`src/rtl/sps_encoder_if.sv`:
```
// Request, field and serial-stream signals between the SPS encoder and its user.
// The master side drives the request and bit_ready; the slave (encoder) drives the stream.
interface sps_encoder_if;
    logic        start;
    logic [7:0]  profile;
    logic [15:0] width;
    logic [15:0] height;
    logic [7:0]  fps;
    logic [1:0]  chroma_format;
    logic [3:0]  bit_depth;
    logic        bit_out;
    logic        bit_valid;
    logic        bit_ready;
    logic [7:0]  bit_count;
    logic        busy;
    logic        done;
    logic        error;

    modport master (
        output start, profile, width, height, fps, chroma_format, bit_depth, bit_ready,
        input  bit_out, bit_valid, bit_count, busy, done, error
    );

    modport slave (
        input  start, profile, width, height, fps, chroma_format, bit_depth, bit_ready,
        output bit_out, bit_valid, bit_count, busy, done, error
    );
endinterface

```
`src/rtl/sps_encoder.sv`:
```
// Serialises an SPS header (u(8)/ue(v) fields) one bit per valid/ready transfer, MSB first.
// Each field state holds a code word and a remaining-bit count; bits above the word are leading zeros.
module sps_encoder #(
    parameter int unsigned MAX_DIM = 32'd8192
) (
    input  logic         clk,
    input  logic         reset,
    sps_encoder_if.slave sps_if
);

    typedef enum logic [3:0] {
        S_IDLE, S_CHECK, S_PROFILE, S_WIDTH, S_HEIGHT,
        S_FPS, S_CHROMA, S_BITDEPTH, S_DONE
    } state_t;

    localparam logic [16:0] MAX_DIM_W = 17'(MAX_DIM);

    state_t      state_q, state_d;
    logic [7:0]  prof_q, fps_q;
    logic [15:0] width_q, height_q;
    logic [1:0]  chroma_q;
    logic [3:0]  depth_q;
    logic [16:0] word_q, word_d;
    logic [5:0]  rem_q, rem_d;
    logic        bit_out_q, bit_out_d;
    logic        bit_valid_q, bit_valid_d;
    logic [7:0]  bit_count_q;
    logic        busy_q, busy_d;
    logic        done_q, done_d;
    logic        error_q, error_d;
    logic        load_s, xfer_s, accept_s, illegal_s;
    logic [16:0] code_s;

    // Total ue(v) length for code c = v+1: 2*bitlen(c)-1.
    function automatic logic [5:0] ue_len(input logic [16:0] c);
        logic [5:0] n;
        n = 6'd0;
        for (int i = 0; i < 17; i++) begin
            if (c[i]) n = 6'(i + 1);
        end
        return 6'((n << 1) - 6'd1);
    endfunction

    function automatic logic stream_bit(input logic [16:0] w, input logic [5:0] rem);
        logic [4:0] idx;
        idx = 5'(rem - 6'd1);
        if (rem == 6'd0 || rem > 6'd17) return 1'b0;
        else return w[idx];
    endfunction

    function automatic state_t next_field(input state_t s);
        case (s)
            S_PROFILE:  return S_WIDTH;
            S_WIDTH:    return S_HEIGHT;
            S_HEIGHT:   return S_FPS;
            S_FPS:      return S_CHROMA;
            S_CHROMA:   return S_BITDEPTH;
            S_BITDEPTH: return S_DONE;
            default:    return S_IDLE;
        endcase
    endfunction

    assign xfer_s    = bit_valid_q && sps_if.bit_ready;
    assign accept_s  = (state_q == S_IDLE) && sps_if.start;
    assign illegal_s = (width_q == 16'd0) || ({1'b0, width_q} > MAX_DIM_W) ||
                       (height_q == 16'd0) || ({1'b0, height_q} > MAX_DIM_W) ||
                       (depth_q < 4'd8);

    // Next state, field word/counter loading and next registered outputs.
    always_comb begin
        state_d = state_q;
        word_d  = word_q;
        rem_d   = rem_q;
        load_s  = 1'b0;
        code_s  = 17'd0;
        case (state_q)
            S_IDLE: begin
                if (sps_if.start) state_d = S_CHECK;
                else state_d = S_IDLE;
            end
            S_CHECK: begin
                if (illegal_s) begin
                    state_d = S_DONE;
                end else begin
                    state_d = S_PROFILE;
                    load_s  = 1'b1;
                end
            end
            S_PROFILE, S_WIDTH, S_HEIGHT, S_FPS, S_CHROMA, S_BITDEPTH: begin
                if (xfer_s && rem_q == 6'd1) begin
                    state_d = next_field(state_q);
                    load_s  = (state_q != S_BITDEPTH);
                end else if (xfer_s) begin
                    rem_d = rem_q - 6'd1;
                end else begin
                    state_d = state_q;
                end
            end
            S_DONE:  state_d = S_IDLE;
            default: state_d = S_IDLE;
        endcase

        // Loading the next field here keeps bit_valid high across field boundaries.
        if (load_s) begin
            case (state_d)
                S_PROFILE: begin
                    word_d = {9'd0, prof_q};
                    rem_d  = 6'd8;
                end
                S_WIDTH: begin
                    code_s = {1'b0, width_q} + 17'd1;
                    word_d = code_s;
                    rem_d  = ue_len(code_s);
                end
                S_HEIGHT: begin
                    code_s = {1'b0, height_q} + 17'd1;
                    word_d = code_s;
                    rem_d  = ue_len(code_s);
                end
                S_FPS: begin
                    word_d = {9'd0, fps_q};
                    rem_d  = 6'd8;
                end
                S_CHROMA: begin
                    code_s = {15'd0, chroma_q} + 17'd1;
                    word_d = code_s;
                    rem_d  = ue_len(code_s);
                end
                S_BITDEPTH: begin
                    code_s = {13'd0, depth_q} - 17'd7;
                    word_d = code_s;
                    rem_d  = ue_len(code_s);
                end
                default: begin
                    word_d = word_q;
                    rem_d  = rem_q;
                end
            endcase
        end else begin
            code_s = 17'd0;
        end

        bit_valid_d = state_d inside {S_PROFILE, S_WIDTH, S_HEIGHT, S_FPS, S_CHROMA, S_BITDEPTH};
        bit_out_d   = bit_valid_d ? stream_bit(word_d, rem_d) : 1'b0;
        busy_d      = !(state_d inside {S_IDLE, S_DONE});
        done_d      = (state_d == S_DONE);
        error_d     = (state_q == S_CHECK) && illegal_s;
    end

    // State, latched request fields, bit counter and registered outputs.
    always_ff @(posedge clk or posedge reset) begin
        if (reset) begin
            state_q     <= S_IDLE;
            prof_q      <= 8'd0;
            width_q     <= 16'd0;
            height_q    <= 16'd0;
            fps_q       <= 8'd0;
            chroma_q    <= 2'd0;
            depth_q     <= 4'd0;
            word_q      <= 17'd0;
            rem_q       <= 6'd0;
            bit_out_q   <= 1'b0;
            bit_valid_q <= 1'b0;
            bit_count_q <= 8'd0;
            busy_q      <= 1'b0;
            done_q      <= 1'b0;
            error_q     <= 1'b0;
        end else begin
            state_q     <= state_d;
            word_q      <= word_d;
            rem_q       <= rem_d;
            bit_out_q   <= bit_out_d;
            bit_valid_q <= bit_valid_d;
            busy_q      <= busy_d;
            done_q      <= done_d;
            error_q     <= error_d;
            if (accept_s) begin
                prof_q      <= sps_if.profile;
                width_q     <= sps_if.width;
                height_q    <= sps_if.height;
                fps_q       <= sps_if.fps;
                chroma_q    <= sps_if.chroma_format;
                depth_q     <= sps_if.bit_depth;
                bit_count_q <= 8'd0;
            end else if (xfer_s) begin
                bit_count_q <= bit_count_q + 8'd1;
            end else begin
                bit_count_q <= bit_count_q;
            end
        end
    end

    assign sps_if.bit_out   = bit_out_q;
    assign sps_if.bit_valid = bit_valid_q;
    assign sps_if.bit_count = bit_count_q;
    assign sps_if.busy      = busy_q;
    assign sps_if.done      = done_q;
    assign sps_if.error     = error_q;

endmodule
```
`src/flat_wrapper.sv`:
```
// flat-port wrapper written by rule: the top's interface ports become plain ports
module sps_encoder_flat 
#(
    parameter int unsigned MAX_DIM = 32'd8192
)
  (clk, reset, sps_if_start, sps_if_profile, sps_if_width, sps_if_height, sps_if_fps, sps_if_chroma_format, sps_if_bit_depth, sps_if_bit_ready, sps_if_bit_out, sps_if_bit_valid, sps_if_bit_count, sps_if_busy, sps_if_done, sps_if_error);
  sps_encoder_if sps_if_i ();
  input  logic clk;
  input  logic reset;
  input wire logic [$bits(sps_if_i.start)-1:0] sps_if_start;
  input wire logic [$bits(sps_if_i.profile)-1:0] sps_if_profile;
  input wire logic [$bits(sps_if_i.width)-1:0] sps_if_width;
  input wire logic [$bits(sps_if_i.height)-1:0] sps_if_height;
  input wire logic [$bits(sps_if_i.fps)-1:0] sps_if_fps;
  input wire logic [$bits(sps_if_i.chroma_format)-1:0] sps_if_chroma_format;
  input wire logic [$bits(sps_if_i.bit_depth)-1:0] sps_if_bit_depth;
  input wire logic [$bits(sps_if_i.bit_ready)-1:0] sps_if_bit_ready;
  output wire logic [$bits(sps_if_i.bit_out)-1:0] sps_if_bit_out;
  output wire logic [$bits(sps_if_i.bit_valid)-1:0] sps_if_bit_valid;
  output wire logic [$bits(sps_if_i.bit_count)-1:0] sps_if_bit_count;
  output wire logic [$bits(sps_if_i.busy)-1:0] sps_if_busy;
  output wire logic [$bits(sps_if_i.done)-1:0] sps_if_done;
  output wire logic [$bits(sps_if_i.error)-1:0] sps_if_error;
  assign sps_if_i.start = sps_if_start;
  assign sps_if_i.profile = sps_if_profile;
  assign sps_if_i.width = sps_if_width;
  assign sps_if_i.height = sps_if_height;
  assign sps_if_i.fps = sps_if_fps;
  assign sps_if_i.chroma_format = sps_if_chroma_format;
  assign sps_if_i.bit_depth = sps_if_bit_depth;
  assign sps_if_i.bit_ready = sps_if_bit_ready;
  assign sps_if_bit_out = sps_if_i.bit_out;
  assign sps_if_bit_valid = sps_if_i.bit_valid;
  assign sps_if_bit_count = sps_if_i.bit_count;
  assign sps_if_busy = sps_if_i.busy;
  assign sps_if_done = sps_if_i.done;
  assign sps_if_error = sps_if_i.error;
  sps_encoder #(.MAX_DIM(MAX_DIM)) u_core (.clk(clk), .reset(reset), .sps_if(sps_if_i));
endmodule
```
`config.mk`:
```
export PLATFORM = asap7
export DESIGN_NAME = sps_encoder_flat
export DESIGN_NICKNAME = d
export VERILOG_FILES = /design/src/rtl/sps_encoder_if.sv /design/src/rtl/sps_encoder.sv /design/src/flat_wrapper.sv
export SDC_FILE = /design/constraint.sdc
export NUM_CORES = 1
export LEC_CHECK = 0
export ABC_AREA = 0
export BUFFER_PORTS_ARGS = -buffer_cell BUFx2_ASAP7_75t_R
export CORE_MARGIN = 3
export CORE_UTILIZATION = 53
export CORNER = WC
export CTS_BUF_LIST = BUFx4_ASAP7_75t_R
export CTS_CLUSTER_DIAMETER = 50
export CTS_CLUSTER_SIZE = 24
export DETAILED_ROUTE_END_ITERATION = 6
export PLACE_DENSITY_LB_ADDON = 0.2
export RECOVER_POWER = 100
export SYNTH_ARGS = -nofsm -noshare
export SYNTH_HDL_FRONTEND = slang
export SYNTH_SLANG_ARGS = --single-unit
```
`constraint.sdc`:
```
# times in ps, capacitances in fF
create_clock -name clk -period 890 [get_ports clk]
set_input_delay 133.5 -clock clk [delete_from_list [all_inputs] [get_ports clk]]
set_output_delay 133.5 -clock clk [all_outputs]
set_load 1 [all_outputs]
```
**After elaboration in Yosys (flattened, before gate mapping)**

Cells that the tools add are included.

- Add/sub/neg operators: 11
- Magnitude comparators: 5
- Eq/ne operators: 16
- Multiplexer cells: 97
- Reduce and logical (&&, ||, !) cells: 20

Operators with widths:

| kind | count |
|---|---|
| $mux W4 | 34 |
| $pmux W17 S6 | 1 |
| $mux W5 | 16 |
| $mux W3 | 16 |
| $add A16 B1 Y17 const B | 2 |
| $eq A4 B3 Y1 const B | 8 |
| $gt A16 B14 Y1 const B | 2 |
| $logic_not A16 Y1 | 2 |
| $pmux W6 S5 | 1 |
| $sub A6 B1 Y6 const B | 5 |
| $mux W6 | 4 |
| $pmux W4 S6 | 1 |
| $mux W17 | 1 |
| $eq A4 B2 Y1 const B | 4 |
| $mux W2 | 8 |
| $mux W8 | 2 |
| $pmux W4 S3 | 1 |
| $mux W1 | 10 |
| $add A8 B1 Y8 const B | 1 |
| $logic_not A4 Y1 | 2 |
| $eq A6 B1 Y1 const B | 1 |
| $gt A6 B5 Y1 const B | 1 |
| $logic_not A6 Y1 | 1 |
| $lt A5 B6 Y1 const B | 1 |
| other kinds (16) | 24 |

- Register bits: 94
- Bits of input ports: 58
- Output and inout bits: 13
- Word-level logic and storage cells: 164

**Logic depth before layout (Yosys ltp)**

Gate-level depths: netlist (run 1).

- Depth in word-level cells: 28
- Mapped depth: 17
- Depth with buffers taken out: 15

**Worst setup path after synthesis (run 1)**

Ideal clock, no wire load.

- Kind: reg2reg
- From: register u_core.width_q[3]
- To: register u_core.bit_out_q, in the netlist u_core.sps_if.bit_out
- Arrival time: 816.7 ps
- Path slack: 35.1 ps
- Stages on the path, launching flop included: 18
- Buffers on the path: 4
- Period minus slack after synthesis: 854.9 ps
- Cell sequence: DFFASRHQNx1 > BUFx6f > OR5x1 > BUFx6f > OR3x2 > OR5x1 > BUFx3 > XOR2x2 > OR2x2 > AO221x1 > OA31x2 > OAI21x1 > BUFx6f > OA21x2 > AND3x1 > NOR2x1 > OR3x1 > AOI211x1

- Word-level cells in the longest chain between the ends: 25
- Elaborated cells between the ends (all ways): 48

Ends and longest elaborated chain:

| what | line | text |
|---|---|---|
| start: declaration | sps_encoder.sv:20 | `logic [15:0] width_q, height_q;` |
| start signal: assignment | sps_encoder.sv:179 | `width_q <= sps_if.width;` |
| $add A16 B1 Y17 | sps_encoder.sv:111 | `code_s = {1'b0, width_q} + 17'd1;` |
| $mux W3 (4 in a row) | sps_encoder.sv:39 | `if (c[i]) n = 6'(i + 1);` |
| $mux W4 (8 in a row) | sps_encoder.sv:39 |  |
| $mux W5 (2 in a row) | sps_encoder.sv:39 |  |
| $mux W5 | sps_encoder.sv:105 | `case (state_d)` |
| $mux W5 | sps_encoder.sv:104 | `if (load_s) begin` |
| $sub A6 B1 Y6 | sps_encoder.sv:41 | `return 6'((n << 1) - 6'd1);` |
| $pmux W6 S5 | sps_encoder.sv:105 |  |
| $mux W6 | sps_encoder.sv:104 |  |
| $sub A5 B1 Y5 | sps_encoder.sv:46 | `idx = 5'(rem - 6'd1);` |
| $bmux W1 S5 | sps_encoder.sv:48 | `else return w[idx];` |
| $mux W1 (not written as such) | sps_encoder.sv:48 |  |
| $mux W1 | sps_encoder.sv:47 | `if (rem == 6'd0 \|\| rem > 6'd17) return 1'b0;` |
| $mux W1 * | sps_encoder.sv:144 | `bit_out_d = bit_valid_d ? stream_bit(word_d, rem_d) : 1'b0;` |
| net u_core.bit_out_d | sps_encoder.sv:25 | `logic bit_out_q, bit_out_d;` |
| end signal: assignment | sps_encoder.sv:172 | `bit_out_q <= bit_out_d;` |
| end: declaration | sps_encoder.sv:25 |  |

The timed path passes the listed nets; every way through them passes the cells marked *. The select of a mux whose other input is x is not followed.
A chain may end at the register's enable or synchronous reset.

**Worst setup path in the final report (run 1)**

- From: register u_core.width_q[4]
- To: register u_core.bit_out_q, in the netlist u_core.sps_if.bit_out

- Word-level cells in the longest chain between the ends: 24
- Elaborated cells between the ends (all ways): 47

Ends and longest elaborated chain:

| what | line | text |
|---|---|---|
| $add A16 B1 Y17 | sps_encoder.sv:111 |  |
| $mux W3 (3 in a row) | sps_encoder.sv:39 |  |
| $mux W4 (8 in a row) | sps_encoder.sv:39 |  |
| $mux W5 (2 in a row) | sps_encoder.sv:39 |  |
| $mux W5 | sps_encoder.sv:105 |  |
| $mux W5 | sps_encoder.sv:104 |  |
| $sub A6 B1 Y6 | sps_encoder.sv:41 |  |
| $pmux W6 S5 | sps_encoder.sv:105 |  |
| $mux W6 * | sps_encoder.sv:104 |  |
| net u_core.rem_d[3] | sps_encoder.sv:24 | `logic [5:0] rem_q, rem_d;` |
| $sub A5 B1 Y5 | sps_encoder.sv:46 |  |
| $bmux W1 S5 | sps_encoder.sv:48 |  |
| $mux W1 (not written as such) | sps_encoder.sv:48 |  |
| $mux W1 * | sps_encoder.sv:47 |  |
| $mux W1 * | sps_encoder.sv:144 |  |
| net u_core.bit_out_d | sps_encoder.sv:25 |  |

Marked as above.

==> results of run 1 <==
cell type report:
type                            count  share of cell area [%]
Clock buffer                       10                  0.9066
Clock inverter                      6                   1.140
Inverter                           67                   2.642
Multi-Input combinational cell    538                   50.69
Sequential cell                    93                   31.32
Tap cell                           98                   2.539
Tie cell                           93                   3.614
Timing Repair Buffer              110                   7.149
per-stage QoR:
stage                     setup WS (ps)  instances  total power [W]
after floorplan                   35.15        842        0.0005392
after global placement            43.53        996        0.0005846
final                             34.61       1015        0.0006492
after CTS                         30.92       1012        0.0006454
after global routing              5.851       1015        0.0006743
after detailed placement          22.39        996        0.0005897
kinds of logic (layout without fill, tap and decap cells):
group,count (synthesis),in the layout
buffers and inverters,118,193
XOR/XNOR,28,28
AND/OR/NAND/NOR,310,310
AO/OA/AOI/OAI,200,200
other,1,93
flip-flops,93,93
report_power, final:
group | switching, W | internal, W
combinational | 0.000203 | 0.000188
clock | 0.0000368 | 0.0000198
sequential | 0.0000395 | 0.000161
total | 0.000279 | 0.000369
registers in the layout, summed over array words and instances (netlist names), 2 cells and up:
| name | count |
|---|---|
| u_core.chroma_q | 2 |
| u_core.depth_q | 4 |
| u_core.width_q | 16 |
| u_core.word_q | 17 |
| u_core.sps_if.bit_count | 8 |
| u_core.prof_q | 8 |
| u_core.height_q | 16 |
| u_core.rem_q | 6 |
| u_core.fps_q | 8 |
| u_core.state_q | 3 |
repair_timing:
item | in CTS | in global routing
resized for setup | 0 | 0
setup buffers | 0 | 3
setup endpoints to repair | 0 | 1
per-layer routing:
layer / track usage [%] / vias to the layer above
M1: - / 2853
M2: 15.37 / 4169
M3: 13.71 / 540
M4: 3.680 / 61
M5: 2.052 / 0
M6: 0 / 0
M7: 0 / -
synthesized netlist by cell type, types with 2 or more instances:
| master | instances | area share (%) |
|---|---|---|
| AND2x2 | 25 | 2.2 |
| AND3x1 | 34 | 3.0 |
| AND4x1 | 22 | 2.3 |
| AND5x1 | 5 | 0.59 |
| AO21x1 | 24 | 2.1 |
| AO221x1 | 7 | 1.0 |
| AO22x1 | 2 | 0.26 |
| AO32x1 | 7 | 0.82 |
| AO33x2 | 5 | 0.73 |
| AOI211x1 | 9 | 1.6 |
| AOI21x1 | 6 | 0.70 |
| AOI22x1 | 4 | 0.59 |
| BUFx2 | 45 | 3.3 |
| BUFx3 | 2 | 0.18 |
| BUFx6f | 3 | 0.44 |
| DFFASRHQNx1 | 93 | 35 |
| INVx1 | 64 | 2.8 |
| INVx3 | 2 | 0.15 |
| NAND2x1 | 85 | 7.5 |
| NAND3x1 | 11 | 1.8 |
| NOR2x1 | 23 | 2.0 |
| NOR3x1 | 4 | 0.65 |
| OA211x2 | 14 | 1.6 |
| OA21x2 | 88 | 9.0 |
| OA22x2 | 3 | 0.44 |
| OA31x2 | 6 | 1.3 |
| OAI21x1 | 18 | 2.1 |
| OAI22x1 | 3 | 0.44 |
| OR2x2 | 41 | 3.6 |
| OR3x1 | 37 | 3.3 |
| OR4x1 | 16 | 1.6 |
| OR5x1 | 6 | 0.70 |
| XNOR2x2 | 18 | 2.9 |
| XOR2x2 | 10 | 1.6 |
worst min path at each step:
stage                              from  slack (ps)           endpoint  depth (start not counted)
floorplan             u_core.word_q[16]          77  u_core.word_q[16]                          1
global placement       u_core.word_q[0]          84   u_core.word_q[0]                          1
detailed placement     u_core.word_q[1]          82   u_core.word_q[1]                          1
CTS                 sps_if_bit_depth[1]          55  u_core.depth_q[1]                          2
global route            sps_if_width[4]          49  u_core.width_q[4]                          2
finish                  sps_if_width[4]          58  u_core.width_q[4]                          2
worst max-delay path: stages, from the launching register on:
cell and delay (ps):
DFFASRHQNx1 134, OR5x1 87, OR3x2 71, OR5x1 85
BUFx2 46, NAND2x1 30, AO21x1 31, AND4x1 44
AO221x1 41, OA31x2 44, AOI21x1 29, INVx1 50
OR4x1 43, NAND3x1 17, OR3x1 48, AOI211x1 22
==> results_dict.tcl, run 1 <==
set metrics [dict create \
    status "complete, but fails checks" \
    violations "max-slew violations" \
    start_util_pct 54.98 \
    port-buffer-count 70 \
    r2r-end "u_core.sps_if.bit_out" \
    multiInputGateArea_sq_um 57.07 \
    final-seq-area_sq_um 35.25 \
    wl_m2_um 808 \
    report.final.hold_viol_count 0 \
    wl_per_cell_um 2.289 \
    syn_to_final_growth_pct 13.28 \
    fp.dieH_um 19.69 \
    top_layer "M5" \
    cts_root_buf "BUFx4" \
    place_congestion 0.6027 \
    wl_m4_um 330 \
    post-route-util_pct 62.28 \
    final_common_cell "BUFx2" \
    clockBufferDepth 2 \
    r2r_slack_ps 35 \
    ys.flop_type "DFFASRHQNx1" \
    fin_crit_ps 855.4 \
    htree_levels 3 \
    critPathMaxFanout 6 \
    coreArea_sq_um 180.7 \
    powerDensity_mw_per_mm2 5767 \
    peakVddDrop_uv 1655 \
    drt_first_iter_violations 169 \
    num_rows 49 \
    required_ps 960 \
    syn_avg_cell_area_sq_um 0.1325 \
    placed_area_sq_um 110.1 \
    nets 970 \
    hold_buffers 0 \
    grt_max_degree 55 \
    crit_path_end "u_core.sps_if.bit_out" \
    synthCells 750 \
    cap_violations 0 \
    cts_tree "done" \
    synth_comb_area_leader "simple AND/OR/NAND/NOR gates" \
    cts_buffers 9 \
    path_class "flip-flop to flip-flop" \
    clkLatencyLatePin_ps 101 \
    gr-total-overflow 0 \
    m3_length_um 1098 \
    hold_ws_ps 58.15 \
    postRouteAntennaNets 0 \
    fillers 1000 \
    grt_pass1_wl_um 3600 \
    finalSetupTns_ps 0 \
    via_count 7623 \
    slew_headroom_pct -104.7 \
    synth_seq_cells 93 \
    finalMaxSlewViolations 81 \
    final_cell_mix "BUFx2 (108), DFFASRHQNx1 (93), TIEHIx1 (93), OA21x2 (88), NAND2x1 (85)" \
    grt_pass1_vias 6975 \
    r2r_start "u_core.width_q[4]" \
    worst_setup_path_end_kind "flip-flop" \
    setup_violations 0 \
    leakagePower_nw 1090 \
    die_area_sq_um 387.8 \
    pin_count 71 \
    antenna_cells 0 \
    grtUsageTotal_pct 7.125 \
    routed_wl_um 2323 \
    synth_xor_area_share_pct 4.519 \
    synth-simple-area-share_pct 29.28 \
    worstPathArrival_ps 926 \
    ys_types 42 \
    die_x_um 19.69 \
    ys_async_sr_fraction_pct 100.0 \
    synthAdderAreaFrac_pct 0 \
    finalCritPeriodShare_pct 96.11 \
    yosys_warnings 1 \
    place.detailed.hpwl_um 1842 \
    grt_setup_unrepaired "false" \
    drt_pass1_iterations 4 \
    startpoint "u_core.width_q[4]" \
    via_per_inst 7.510 \
    worst_slew_pin_slew_ps 655.1 \
    clk_pin_slew_ps 49 \
    finalInstanceArea_sq_um 112.6 \
    startpoint_type "flip-flop" \
    syn_area_sq_um 99.38 \
    cts_sinks 93 \
    r2r_cells 15 \
    drive_gt1_share_pct 37.40 \
    seq_area_frac_synth_pct 35.48 \
    fmax_ghz 1.169 \
    skew_ps 9.314 \
    worstHoldPathType "input pin to flip-flop" \
    synth_compound_area_share_pct 23.62 \
    remaining_drc_errors 0 \
]
Power figures use the tool's default switching activity.
==> run 2: changes to the inputs <==
Settings changed: PLACE_DENSITY_LB_ADDON 0.2 to 0.15.
==> results_dict.tcl, run 2 (same netlist as run 1, synthesis figures left out) <==
set metrics [dict create \
    start_util_pct 54.98 \
    antenna_cells 0 \
    drt_pass1_iterations 4 \
    clockBufferDepth 2 \
    clk_pin_slew_ps 50 \
    grt_pass1_wl_um 3624 \
    place.detailed.hpwl_um 1864 \
    cts-resized-gates 0 \
    htree_levels 3 \
    worstHoldPathType "input pin to flip-flop" \
    postCtsSetupBuffers 0 \
    routed_wl_um 2355 \
    p_int_w 0.0003676 \
    nets 968 \
    slowest_delay_ps 137 \
    via_count 7806 \
    leakagePower_nw 1088 \
    pwr-share-seq_pct 31.3 \
    finalCritPeriodShare_pct 97.86 \
    coreArea_sq_um 180.7 \
    hold_buffers 0 \
    drt_first_iter_violations 251 \
    reg_top3 "u_core.word_q: 17 flops, u_core.height_q: 16 flops, u_core.width_q: 16 flops" \
    clkLatencyLatePin_ps 102 \
    pin_count 71 \
    place_congestion 0.6065 \
    required_ps 982 \
    startpoint_type "flip-flop" \
    setup_violations 0 \
    post-route-util_pct 62.20 \
    finalMaxSlewViolations 120 \
    combPwrFrac_pct 59.8 \
    gr-total-overflow 0 \
    syn_to_final_growth_pct 13.13 \
    fp.dieH_um 19.69 \
    p_sw_w 0.0002804 \
    largest_reg_flops 17 \
    fin_crit_ps 870.9 \
    grt_setup_unrepaired "false" \
    num_rows 49 \
    cts_root_buf "BUFx4" \
    grtUsageTotal_pct 7.189 \
    violations "max-slew violations" \
    p_sw_share_pct 43.20 \
    path_class "flip-flop to flip-flop" \
    worst_slew_pin_slew_ps 653.1 \
    cts_sinks 93 \
    die_x_um 19.69 \
    cp_cell_sequence "OR5x1 > OR3x2 > OR5x1 > XOR2x2 > OR2x2 > AO221x1 > OA31x2 > OAI21x1 > INVx3 > AND3x1 > OR4x1 > OA21x2 > NAND2x1 > AOI211x1" \
    final_common_cell "BUFx2" \
    worst_setup_path_end_kind "flip-flop" \
    clock_power_share_pct 8.9 \
    grt_pass1_vias 6864 \
    final_cell_mix "BUFx2 (108), DFFASRHQNx1 (93), TIEHIx1 (93), OA21x2 (88), NAND2x1 (85)" \
    crit_slowest_cell "DFFASRHQNx1" \
    status "complete, but fails checks" \
    wl_per_cell_um 2.325 \
    regMostFlops "u_core.word_q" \
    cts_tree "done" \
    worstPathArrival_ps 963 \
    die_area_sq_um 387.8 \
    placed_area_sq_um 110.2 \
    slew_headroom_pct -104.1 \
    via_per_inst 7.706 \
    port-buffer-count 70 \
    grt_max_degree 70 \
    crit_top_cell "OR5x1" \
    report.final.hold_viol_count 0 \
    remaining_drc_errors 0 \
    cts_buffers 9 \
    power_w 0.0006492 \
    finalSetupTns_ps 0 \
    critPathMaxFanout 11 \
    postRouteAntennaNets 0 \
    peakVddDrop_uv 1491 \
    powerDensity_mw_per_mm2 5774 \
    finalInstanceArea_sq_um 112.4 \
    fmax_ghz 1.148 \
    drive_gt1_share_pct 37.16 \
    skew_ps 10.39 \
    cap_violations 0 \
]
==> run 2: final cells by class <==
class / instances / area (sq um)
inverters: 67 / 2.960
tie cells: 93 / 4.068
flip-flops and latches: 93 / 35.25
multi-input cells: 538 / 57.07
repair buffers: 108 / 7.873
clock buffers: 9 / 0.9185
clock inverters: 7 / 1.429
well taps: 98 / 2.858
fillers: 1010 / 68.32
==> run 2: power by group through the flow <==
stage	clock, W	sequential (W)	combinational (W)
after floorplan	0	0.000195	0.000344
after global placement	0	0.000204	0.000380
after detailed placement	0	0.000205	0.000384
after CTS	0.0000584	0.000202	0.000386
after global routing	0.0000614	0.000206	0.000407
final	0.0000580	0.000203	0.000388
==> run 2: layer usage <==
layer / wire, um / GRT usage [%]
M6: 0 / 0
M7: 0 / 0
M3: 1089 / 13.56
M4: 309 / 2.677
M5: 101 / 2.401
M2: 854 / 16.48
==> run 2: critical path, delay by kind of cell, from the launching register on <==
| kind | cells | cell delay, ps |
|---|---|---|
| and+or+nand+nor | 7 | 397 |
| AOI/OAI and AO/OA | 5 | 220 |
| buffers and inverters | 1 | 47 |
| DFF | 1 | 137 |
| xor gates and xnor gates | 1 | 60 |
==> run 2: worst paths after layout <==
path | slack [ps] | depth (start not counted) | startpoint | end
worst max register to register | 19 | 14 | u_core.width_q[4] | u_core.sps_if.bit_out
min in group asynchronous | 211 | 2 | reset | u_core.sps_if.bit_count[6]
worst min register to register | 82 | 1 | u_core.word_q[16] | u_core.word_q[16]
worst min-delay path | 58 | 2 | sps_if_fps[0] | u_core.fps_q[0]
worst max-delay path | 19 | 14 | u_core.width_q[4] | u_core.sps_if.bit_out
max in group asynchronous | 321 | 3 | reset | u_core.word_q[14]
==> run 2: stage by stage <==
step                      std cells  hold slack [ps]  setup WS, ps
after floorplan                 842            76.80         35.15
after global placement          997            81.70         52.40
after detailed placement        997            81.30         35.77
after CTS                      1013            53.92         28.04
after global routing           1013            48.40         4.293
final                          1013            57.71         19.08
==> run 3: changes to the inputs <==
Settings changed: CELL_PAD_IN_SITES_DETAIL_PLACEMENT set to 2, CELL_PAD_IN_SITES_GLOBAL_PLACEMENT set to 2, CORE_UTILIZATION 53 to 41.
==> results_dict.tcl, run 3 (same netlist as run 1, synthesis figures left out) <==
set metrics [dict create \
    final_common_cell "BUFx2" \
    nets 980 \
    finalMaxSlewViolations 128 \
    layout.cells.non_filler 1039 \
    grtUsageTotal_pct 7.087 \
    crit_slowest_cell "DFFASRHQNx1" \
    place.detailed.hpwl_um 2237 \
    fmax_ghz 1.166 \
    remaining_drc_errors 0 \
    gr-total-overflow 0 \
    antenna_cells 0 \
    reg_top3 "u_core.word_q: 17 flops, u_core.height_q: 16 flops, u_core.width_q: 16 flops" \
    worst_setup_path_end_kind "flip-flop" \
    worst_slew_pin_slew_ps 697.5 \
    cts-resized-gates 0 \
    cpLargestDelayFamily "simple AND/OR/NAND/NOR gates" \
    worstPathArrival_ps 952 \
    postCtsSetupBuffers 0 \
    report.final.hold_viol_count 0 \
    grt_pass1_vias 7521 \
    dp_cells 1016 \
    slew_headroom_pct -118.0 \
    postRouteAntennaNets 0 \
    via_count 7732 \
    finalSetupTns_ps 0 \
    setup_violations 0 \
    grt_setup_unrepaired "false" \
    violations "max-slew violations" \
    fin_crit_ps 857.5 \
    powerDensity_mw_per_mm2 5883 \
    die_area_sq_um 465.2 \
    required_ps 984 \
    crit_buf_inv 2 \
    peakVddDrop_uv 1495 \
    hold_buffers 0 \
    cts_buffers 9 \
    finalCritPeriodShare_pct 96.35 \
    syn_to_final_growth_pct 13.92 \
    clockBufferDepth 2 \
    cap_violations 0 \
    cts_sinks 93 \
    wl_per_cell_um 2.673 \
    place_congestion 0.5514 \
    dp_slack_ps 27.77 \
    clk_pin_slew_ps 52 \
    leakagePower_nw 1105 \
    worst_slack_ps 32.46 \
    num_rows 56 \
    finalInstanceArea_sq_um 113.2 \
    grt_max_degree 74 \
    port-buffer-count 70 \
    path_class "flip-flop to flip-flop" \
    cp_cell_sequence "AND2x2 > AND5x1 > AND4x1 > OR3x1 > OA211x2 > BUFx2 > OA211x2 > OA31x2 > AOI21x1 > INVx3 > OR4x1 > NAND3x1 > OR3x1 > AOI211x1" \
    largest_reg_flops 17 \
    final_cell_mix "BUFx2 (118), DFFASRHQNx1 (93), TIEHIx1 (93), OA21x2 (88), NAND2x1 (85)" \
    drt_first_iter_violations 189 \
    fillers 1611 \
    skew_ps 9.172 \
    htree_levels 3 \
    startpoint_type "flip-flop" \
    cts_tree "done" \
    hold_ws_ps 55.22 \
    via_per_inst 7.442 \
    grt_pass1_wl_um 4212 \
    pin_count 71 \
    start_util_pct 42.41 \
    placed_area_sq_um 111.0 \
    status "complete, but fails checks" \
    critPathMaxFanout 19 \
    cts_root_buf "BUFx4" \
    clkLatencyLatePin_ps 103 \
    regMostFlops "u_core.word_q" \
    fp.dieH_um 21.57 \
    drive_gt1_share_pct 38.08 \
    drt_pass1_iterations 4 \
    routed_wl_um 2777 \
    slowest_delay_ps 119 \
    die_x_um 21.57 \
    worstHoldPathType "input pin to flip-flop" \
    coreArea_sq_um 234.3 \
]
## run 3: path summary, 6_finish.rpt
path	cells after the start	end	slack, ps	startpoint
worst min register to register	1	u_core.word_q[1]	83	u_core.word_q[1]
worst max-delay path	14	u_core.sps_if.bit_out	32	u_core.rem_q[3]
min in group asynchronous	2	u_core.width_q[6]	212	reset
max in group asynchronous	3	u_core.state_q[2]	307	reset
worst min-delay path	2	u_core.width_q[6]	55	sps_if_width[6]
worst max register to register	14	u_core.sps_if.bit_out	32	u_core.rem_q[3]
## run 3: routing by layer
| layer | vias up | track usage, % | wire, um |
|---|---|---|---|
| M7 | - | 0 | 0 |
| M6 | 0 | 0 | 0 |
| M5 | 2 | 1.639 | 87 |
| M4 | 62 | 2.719 | 258 |
| M3 | 372 | 14.29 | 1343 |
| M2 | 4423 | 15.77 | 1087 |
| M1 | 2873 | - | - |
## run 3: cell type report
| cell class | instances | area, sq um | area share, % |
|---|---|---|---|
| Clock inverter | 7 | 0.8165 | 0.7212 |
| Multi-Input combinational cell | 538 | 57.07 | 50.41 |
| Clock buffer | 9 | 0.9185 | 0.8113 |
| Inverter | 67 | 2.989 | 2.640 |
| Tie cell | 93 | 4.068 | 3.593 |
| Timing Repair Buffer | 120 | 8.835 | 7.804 |
| Sequential cell | 93 | 35.25 | 31.14 |
| Tap cell | 112 | 3.266 | 2.885 |
## run 3: metrics by stage
step	total power (W)	util, %
after detailed placement	0.0006020	47.37
after CTS	0.0006603	48.11
after floorplan	0.0005392	-
after global placement	0.0005925	47.37
after global routing	0.0006938	48.31
final	0.0006660	48.31
## run 3: report_power, final
group	switching (W)	leakage, nW	total [W]	internal (W)
Clock	0.0000394	29.7	0.0000587	0.0000193
Sequential	0.0000401	235	0.000202	0.000161
Combinational	0.000211	840	0.000406	0.000194
Total	0.000291	1100	0.000666	0.000374
